==> src/rtl/alu_pkg.sv <==
// Shared ALU definitions: default datapath width and serial-unit FSM states.
// Latency: n/a (types and constants only).
// Backpressure: n/a.
package alu_pkg;

  localparam int DEF_WIDTH = 8;

  typedef enum logic {
    ST_IDLE = 1'b0,
    ST_RUN  = 1'b1
  } state_t;

endpackage

==> src/rtl/fs_bit.sv <==
// One-bit full subtractor cell: d = x - y - bin, with borrow out.
// Latency: combinational.
// Backpressure: none.
// Ports: x (minuend bit), y (subtrahend bit), bin (borrow in),
//        d (difference bit), bout (borrow out).
module fs_bit (
  input  logic x,
  input  logic y,
  input  logic bin,
  output logic d,
  output logic bout
);

  logic xy;

  assign xy   = x ^ y;
  assign d    = xy ^ bin;
  // Borrow when x=0,y=1, or when x==y and a borrow is already pending.
  assign bout = (~x & y) | (~xy & bin);

endmodule

==> src/rtl/serial_subtractor.sv <==
// Bit-serial unsigned subtractor diff = a - b, LSB first through one fs_bit cell.
// Latency: WIDTH cycles from the accepted start edge to the done pulse.
// Backpressure: start is ignored while busy; no queuing, caller must wait for done.
// Ports: clk, rst (sync, active-high), start, a, b (captured on accepted start),
//        diff/bout (registered result, held between completions), busy, done (1-cycle pulse).
module serial_subtractor
  import alu_pkg::*;
#(
  parameter int WIDTH = DEF_WIDTH,
  parameter int CNT_W = $clog2(WIDTH + 1)
) (
  input  logic             clk,
  input  logic             rst,
  input  logic             start,
  input  logic [WIDTH-1:0] a,
  input  logic [WIDTH-1:0] b,
  output logic [WIDTH-1:0] diff,
  output logic             bout,
  output logic             busy,
  output logic             done
);

  localparam logic [CNT_W-1:0] LAST = CNT_W'(WIDTH - 1);

  state_t           state;
  logic [WIDTH-1:0] sa;
  logic [WIDTH-1:0] sb;
  logic [WIDTH-1:0] acc;
  logic             borrow;
  logic [CNT_W-1:0] count;

  logic             cell_d;
  logic             cell_bo;
  logic [WIDTH-1:0] acc_nxt;

  fs_bit u_cell (
    .x    (sa[0]),
    .y    (sb[0]),
    .bin  (borrow),
    .d    (cell_d),
    .bout (cell_bo)
  );

  // Difference bits enter at the MSB so that after WIDTH shifts bit 0 lands at bit 0.
  assign acc_nxt = {cell_d, acc[WIDTH-1:1]};

  always_ff @(posedge clk) begin
    if (rst) begin
      state  <= ST_IDLE;
      sa     <= '0;
      sb     <= '0;
      acc    <= '0;
      borrow <= 1'b0;
      count  <= '0;
      diff   <= '0;
      bout   <= 1'b0;
      busy   <= 1'b0;
      done   <= 1'b0;
    end else begin
      done <= 1'b0;
      case (state)
        ST_IDLE: begin
          if (start) begin
            sa     <= a;
            sb     <= b;
            acc    <= '0;
            borrow <= 1'b0;
            count  <= '0;
            busy   <= 1'b1;
            state  <= ST_RUN;
          end
        end
        ST_RUN: begin
          sa     <= sa >> 1;
          sb     <= sb >> 1;
          acc    <= acc_nxt;
          borrow <= cell_bo;
          count  <= count + CNT_W'(1);
          if (count == LAST) begin
            // Last bit: publish result straight from the cell outputs.
            diff  <= acc_nxt;
            bout  <= cell_bo;
            done  <= 1'b1;
            busy  <= 1'b0;
            state <= ST_IDLE;
          end
        end
      endcase
    end
  end

endmodule

==> config.mk <==
export PLATFORM = asap7
export DESIGN_NAME = serial_subtractor
export DESIGN_NICKNAME = d
export VERILOG_FILES = /design/src/rtl/alu_pkg.sv /design/src/rtl/fs_bit.sv /design/src/rtl/serial_subtractor.sv
export SDC_FILE = /design/constraint.sdc
export NUM_CORES = 1
export LEC_CHECK = 0
export BUFFER_PORTS_ARGS = -buffer_cell BUFx2_ASAP7_75t_R
export CAP_MARGIN = 20
export CORE_UTILIZATION = 35
export CORNER = TC
export DETAILED_ROUTE_END_ITERATION = 10
export GPL_ROUTABILITY_DRIVEN = 0
export SLEW_MARGIN = 40
export SYNTH_ARGS = -nofsm -noshare
export SYNTH_HDL_FRONTEND = slang
export SYNTH_SLANG_ARGS = --single-unit
==> constraint.sdc <==
# times in ps, capacitances in fF
create_clock -name clk -period 190 [get_ports clk]
set_input_delay 19 -clock clk [delete_from_list [all_inputs] [get_ports clk]]
set_output_delay 19 -clock clk [all_outputs]
set_load 10 [all_outputs]
==> impl_metrics.sql, run 1 <==
INSERT INTO impl_metrics (metric_group, metric, value, unit) VALUES
('power', 'ir_drop', '3817', 'uV'),
('floorplan', 'initial_utilization', '36.02', '%'),
('run_status', 'outcome', 'complete, but fails checks', ''),
('worst_setup_path', 'endpoint_kind', 'flip-flop', ''),
('route', 'vias', '1704', ''),
('synthesis', 'synth_seq_cells', '40', ''),
('timing', 'setup_violations', '10', ''),
('synthesis', 'synth_top_area_share', '45.64', '%'),
('timing', 'post_route_clock_period_utilization', '106.0', '%'),
('synthesis', 'synth_top_cell_by_area', 'DFFHQNx1', ''),
('route', 'wire_per_inst', '1.483', 'um'),
('timing', 'grt_setup_unrepaired', 'true', ''),
('synthesis', 'yosysSeqAreaShare', '45.64', '%'),
('synthesis', 'synthArstFlopShare', '0', '%'),
('power', 'power_leakage', '30.49', 'nW'),
('layout', 'fin_area', '33.78', 'um^2'),
('timing', 'final.setup.tns', '-87.34', 'ps'),
('timing', 'pins_over_their_slew_limit', '0', ''),
('timing', 'max_freq', '4.967', 'GHz'),
('timing', 'slew_headroom', '78.54', '%'),
('grt', 'globalRouteOverflowTotal', '0', ''),
('synthesis', 'synth_top_flop_cell', 'DFFHQNx1', ''),
('floorplan', 'dieHeight', '10.55', 'um'),
('route', 'drt_drc_violations_left', '0', ''),
('power', 'total_power', '0.5351', 'mW'),
('worst_setup_path', 'worstPathRequired', '231', 'ps'),
('clock_network', 'clock_sinks', '40', ''),
('synthesis', 'synth_commonest_cells', 'DFFHQNx1 (40), NAND2x1 (19), INVx1 (18)', ''),
('layout', 'final.fill_count', '371', ''),
('power', 'powerDensity', '15840', 'nW/um^2'),
('worst_setup_path', 'critPathCapture', 'diff[6]$_SDFFE_PP0P_', ''),
('worst_setup_path', 'critical_path.startpoint', 'state$_SDFF_PP0_', ''),
('grt', 'global_route.usage.total', '5.317', '%'),
('worst_setup_path', 'reg2reg_from', 'state$_SDFF_PP0_', ''),
('flow_run', 'max_cap_viol_count', '0', ''),
('grt', 'pin_count_of_the_biggest_net_entering_global_routing', '27', ''),
('placement', 'detailed_place.area', '30.02', 'um^2'),
('timing', 'timing.final.crit_period', '201.3', 'ps'),
('floorplan', 'die_w', '10.55', 'um'),
('timing', 'fin_ws', '-11.34', 'ps'),
('clock_network', 'cts_root_buffer_type', 'BUFx2', ''),
('layout', 'drive_gt1_share', '45.42', '%'),
('layout', 'design.final.nets', '259', ''),
('grt', 'first_pass_grt_wire_length', '761', 'um'),
('power', 'power.sequential.fraction', '49.7', '%'),
('placement', 'place.port_buffers', '29', ''),
('clock_network', 'clkLatencyLatePin', '54', 'ps'),
('synthesis', 'post_synth_inst_count', '175', ''),
('route', 'antenna_violating_nets_post_route', '0', ''),
('worst_setup_path', 'worstPathArrival', '242', 'ps'),
('worst_setup_path', 'setup.worst_path.start_class', 'flip-flop', ''),
('route', 'drt_first_pass_iters', '3', ''),
('clock_network', 'cts_buffer_count', '5', ''),
('floorplan', 'die_area', '111.2', 'um^2'),
('synthesis', 'avg_inst_size_synth', '0.1461', 'um^2'),
('run_status', 'violations', 'negative setup slack', ''),
('worst_setup_path', 'reg2regPathDepth', '4', ''),
('clock_network', 'worst_setup_hold_path_clk_slew', '38', 'ps'),
('route', 'post_drt_via_cell_ratio', '5.642', ''),
('floorplan', 'fp.coreArea', '70.96', 'um^2'),
('floorplan', 'boundaryPins', '30', ''),
('layout', 'final_standard_cell_utilization_of_the_core', '47.61', '%'),
('power', 'cellInternalPower', '0.4020', 'mW'),
('synthesis', 'synthMostInstantiatedCell', 'DFFHQNx1', ''),
('synthesis', 'post_synth_main_area_contributors', 'DFFHQNx1 (46%), AOI211x1 (9.6%), NAND2x1 (6.5%)', ''),
('worst_setup_path', 'criticalPathCategory', 'flip-flop to flip-flop', ''),
('timing', 'hold_viol', '0', ''),
('placement', 'detailedPlacementHpwl', '299.7', 'um'),
('layout', 'diodes', '0', ''),
('synthesis', 'postSynthNetCount', '195', ''),
('hold_path', 'worst_hold_path_type', 'primary input to flip-flop', '');
## cell families after synthesis
kind of cell,Yosys count,synth area share [%]
buffers and inverters,34,8.272
DFF,40,45.64
xor gates and xnor gates,1,0.6275
adders and majority gates,1,0.7986
and+or+nand+nor,46,16.14
AOI/OAI and AO/OA,53,28.52
## power by group through the flow
stage | logic [mW] | clock network [mW] | registers [mW]
finish | 0.0796 | 0.189 | 0.266
detailed placement | 0.0705 | 0 | 0.277
global route | 0.0843 | 0.199 | 0.267
CTS | 0.0760 | 0.191 | 0.266
global placement | 0.0707 | 0 | 0.277
floorplan | 0.0527 | 0 | 0.277
## area by class of cell
class | instances | area (um^2) | share of cell area, %
well taps | 62 | 1.808 | 5.352
flip-flops and latches | 40 | 11.66 | 34.53
repair buffers | 72 | 6.532 | 19.34
clock inverters | 1 | 0.07290 | 0.2158
multi-input cells | 101 | 11.78 | 34.87
clock buffers | 7 | 1.006 | 2.978
inverters | 19 | 0.9185 | 2.719
## layout by cell type, fill, tap and decap left out
cell,synthesis,layout
XOR2x2,1,1
BUFx12f,0,1
FAx1,1,1
BUFx3,0,30
OR3x1,10,10
BUFx24,0,1
BUFx6f,2,9
DFFHQNx1,40,40
AO21x2,1,1
OR4x1,1,1
AO21x1,2,2
INVx3,0,1
NOR2x1,3,3
BUFx2,13,37
AOI21x1,11,11
INVx1,18,15
AND4x1,1,1
NAND2x1,19,19
AO31x2,1,1
OA21x2,1,1
INVx2,0,3
AND3x1,4,4
BUFx10,0,1
INVx4,1,1
AOI211x1,14,14
NOR3x1,1,1
OR2x2,7,7
OA211x2,14,14
OAI22x1,9,9
## sequential cells by signal, indices dropped and copies added (netlist names)
signal  flops
acc         7
borrow      1
bout        1
busy        1
count       4
diff        8
done        1
sa          8
sb          8
state       1
## what timing repair did
| item | 4_1_cts | 5_1_grt |
|---|---|---|
| setup buffers | 7 | 5 |
| pin swaps | 2 | 6 |
| endpoints found under the hold margin | 7 | 11 |
| hold buffers | 7 | 6 |
| resized for setup | 6 | 16 |
| gates cloned | 0 | 1 |
| setup endpoints to repair | 20 | 41 |
## how the worst min path moves through the flow
stage | slack, ps | to | cells past startpoint | startpoint
floorplan | 41 | sa[7]$_SDFFE_PP0P_ | 2 | a[7]
global placement | 52 | diff[0]$_SDFFE_PP0P_ | 1 | acc[1]$_SDFFE_PP0P_
detailed placement | 52 | diff[0]$_SDFFE_PP0P_ | 1 | acc[1]$_SDFFE_PP0P_
CTS | 0.002 | state$_SDFF_PP0_ | 3 | start
global route | 0.04 | sa[5]$_SDFFE_PP0P_ | 4 | a[5]
finish | 2 | sa[2]$_SDFFE_PP0P_ | 4 | a[2]
## metrics by stage
| stage | worst slack (ps) | instances |
|---|---|---|
| 2_1_floorplan | -23.65 | 175 |
| 3_3_place_gp | -8.132 | 268 |
| 3_5_place_dp | -11.47 | 268 |
| 4_1_cts | -7.831 | 290 |
| 5_1_grt | -17.53 | 302 |
| 6_report | -11.34 | 302 |
## layer usage
layer	vias up	routed length [um]	track usage, %
M1	726	-	-
M2	898	199	12.51
M3	62	199	9.448
M4	18	34	2.629
M5	0	15	1.520
M6	0	0	0
M7	-	0	0
## worst max-delay path, cell delays in order, from the launching register on
cell      delay (ps)
DFFHQNx1          61
OR3x1             35
OR4x1             48
BUFx3             30
OAI22x1           13
Power figures use the tool's default switching activity.
==> inputs of run 2 (changes only) <==
- CELL_PAD_IN_SITES_DETAIL_PLACEMENT: unset -> 0
- CELL_PAD_IN_SITES_GLOBAL_PLACEMENT: unset -> 1
- PLACE_DENSITY_LB_ADDON: unset -> 0.1
==> impl_metrics.sql, run 2 (same netlist as run 1, synthesis figures left out) <==
INSERT INTO impl_metrics (metric_group, metric, value, unit) VALUES
('timing', 'final.setup.tns', '-52.25', 'ps'),
('timing', 'slew_headroom', '79.59', '%'),
('route', 'vias', '1624', ''),
('route', 'routed-wl-m4', '24', 'um'),
('route', 'm2_wl', '183', 'um'),
('route', 'antenna_violating_nets_post_route', '0', ''),
('worst_setup_path', 'worstPathRequired', '234', 'ps'),
('power', 'power_leakage', '24.62', 'nW'),
('layout', 'drive_gt1_share', '36.97', '%'),
('layout', 'diodes', '0', ''),
('grt', 'pin_count_of_the_biggest_net_entering_global_routing', '24', ''),
('route', 'post_drt_via_cell_ratio', '5.949', ''),
('timing', 'timing.final.crit_period', '197.7', 'ps'),
('placement', 'pre_cts_slack', '-14.69', 'ps'),
('floorplan', 'fp-row-count', '31', ''),
('placement', 'place.port_buffers', '29', ''),
('worst_setup_path', 'setup.worst_path.start_class', 'flip-flop', ''),
('power', 'powerDensity', '14200', 'nW/um^2'),
('worst_setup_path', 'cp_max_fo', '10', ''),
('route', 'dr.first_iter.drc_count', '35', ''),
('clock_network', 'clkLatencyLatePin', '51', 'ps'),
('run_status', 'violations', 'negative setup slack', ''),
('grt', 'vias_in_the_first_global_route', '1700', ''),
('layout', 'fin_area', '30.55', 'um^2'),
('worst_setup_path', 'worst_path_cell_trace', 'OR3x1, OR4x1, BUFx6f, INVx4, AO21x2', ''),
('route', 'drt_first_pass_iters', '4', ''),
('clock_network', 'cts_buffer_count', '5', ''),
('worst_setup_path', 'path_delay_family', 'simple AND/OR/NAND/NOR gates', ''),
('timing', 'post_route_clock_period_utilization', '104.0', '%'),
('layout', 'syn_to_final_growth', '19.51', '%'),
('clock_network', 'tritoncts', 'done', ''),
('timing', 'fin_ws', '-7.675', 'ps'),
('clock_network', 'max_buffers_root_to_sink', '2', ''),
('flow_run', 'max_cap_viol_count', '0', ''),
('worst_setup_path', 'criticalPathCategory', 'flip-flop to flip-flop', ''),
('floorplan', 'dieHeight', '10.55', 'um'),
('floorplan', 'die_area', '111.2', 'um^2'),
('timing', 'grt_setup_unrepaired', 'true', ''),
('floorplan', 'die_w', '10.55', 'um'),
('route', 'wire_per_inst', '1.619', 'um'),
('floorplan', 'boundaryPins', '30', ''),
('grt', 'first_pass_grt_wire_length', '747', 'um'),
('layout', 'multiInputGateArea', '11.78', 'um^2'),
('power', 'ir_drop', '2957', 'uV'),
('timing', 'hold_viol', '0', ''),
('grt', 'globalRouteOverflowTotal', '0', ''),
('layout', 'largest_registers', 'diff (8), sa (8), sb (8)', ''),
('placement', 'detailedPlacementHpwl', '329.5', 'um'),
('layout', 'layout.cells.most_common_list', 'DFFHQNx1 (40), BUFx2 (28), NAND2x1 (19)', ''),
('layout', 'final.fill_count', '369', ''),
('route', 'm3WireLength', '216', 'um'),
('timing', 'pins_over_their_slew_limit', '0', ''),
('layout', 'mostFrequentLayoutCell', 'DFFHQNx1', ''),
('placement', 'detailed_place.area', '29.61', 'um^2'),
('clock_network', 'worst_setup_hold_path_clk_slew', '33', 'ps'),
('run_status', 'outcome', 'complete, but fails checks', ''),
('route', 'topRoutingLayerUsed', 'M5', ''),
('worst_setup_path', 'worstPathArrival', '242', 'ps'),
('floorplan', 'fp.coreArea', '70.96', 'um^2'),
('timing', 'worst_pin_slew', '65.30', 'ps'),
('floorplan', 'initial_utilization', '36.02', '%'),
('clock_network', 'total_number_of_h_tree_levels', '2', ''),
('timing', 'max_freq', '5.059', 'GHz'),
('worst_setup_path', 'critical-path-slowest-cell', 'DFFHQNx1', ''),
('route', 'drt_drc_violations_left', '0', ''),
('route', 'route.final.wire_length', '442', 'um'),
('clock_network', 'clock_sinks', '40', ''),
('timing', 'setup_violations', '10', ''),
('clock_network', 'cts_root_buffer_type', 'BUFx2', ''),
('layout', 'design.final.nets', '233', ''),
('grt', 'global_route.usage.total', '5.251', '%'),
('worst_setup_path', 'endpoint_kind', 'flip-flop', ''),
('layout', 'layout.area.seq', '11.66', 'um^2'),
('hold_path', 'worst_hold_path_type', 'primary input to flip-flop', ''),
('timing', 'fin_skew', '4.372', 'ps'),
('worst_setup_path', 'slowest_delay', '62', 'ps'),
('worst_setup_path', 'worst-path-buf-inv', '2', '');
[run 2: cell types whose count changed in the layout (fill, tap and decap cells not counted), sizes merged]
cell and delta:
BUF -28, INV -1
[run 2: cell type report]
class | count | area share [%]
clock buffer | 5 | 1.193
sequential | 40 | 38.19
timing repair buffer | 46 | 13.22
inverter | 19 | 2.912
multi-input combinational | 101 | 38.57
tap | 62 | 5.919
[run 2: worst paths after layout]
kind	from	endpoint	slack, ps	depth (start not counted)
max reg2reg	state$_SDFF_PP0_	count[3]$_SDFFE_PP0P_	-8	5
max	state$_SDFF_PP0_	count[3]$_SDFFE_PP0P_	-8	5
min	a[3]	sa[3]$_SDFFE_PP0P_	3	4
min reg2reg	acc[5]$_SDFFE_PP0P_	diff[4]$_SDFFE_PP0P_	50	1
[run 2: where the power goes]
group	switching, mW	internal, mW	leakage, nW
registers	0.00699	0.260	8.90
clock network	0.0698	0.0273	0.341
logic	0.0376	0.0324	15.4
total	0.114	0.319	24.6
[run 2: metrics by stage]
step                utilization, %  hold WS, ps  power (mW)  cells
detailed placement           41.73        52.51      0.3446    264
global placement             41.73        52.84      0.3435    264
global route                 43.05        1.931      0.4472    273
CTS                          42.63        1.860      0.4365    272
floorplan                        -        41.16      0.3296    175
finish                       43.05        3.440      0.4338    273
[run 2: worst register-to-register path: stages (launching register included)]
cell	delay (ps)
DFFHQNx1	62
OR3x1	36
OR4x1	40
BUFx6f	26
INVx4	11
AO21x2	16
[run 2: what timing repair did]
action                                 4_1_cts  5_1_grt
resized for setup                            2        9
setup buffers                                1        1
pin swaps                                    0        1
hold buffers                                 2        0
setup endpoints to repair                   10       27
endpoints found under the hold margin        2        0
[run 2: metal layers]
layer	vias up	track usage, %
M1	671	-
M2	871	11.36
M3	59	10.37
M4	23	1.862
M5	0	1.976
M6	0	0
M7	-	0
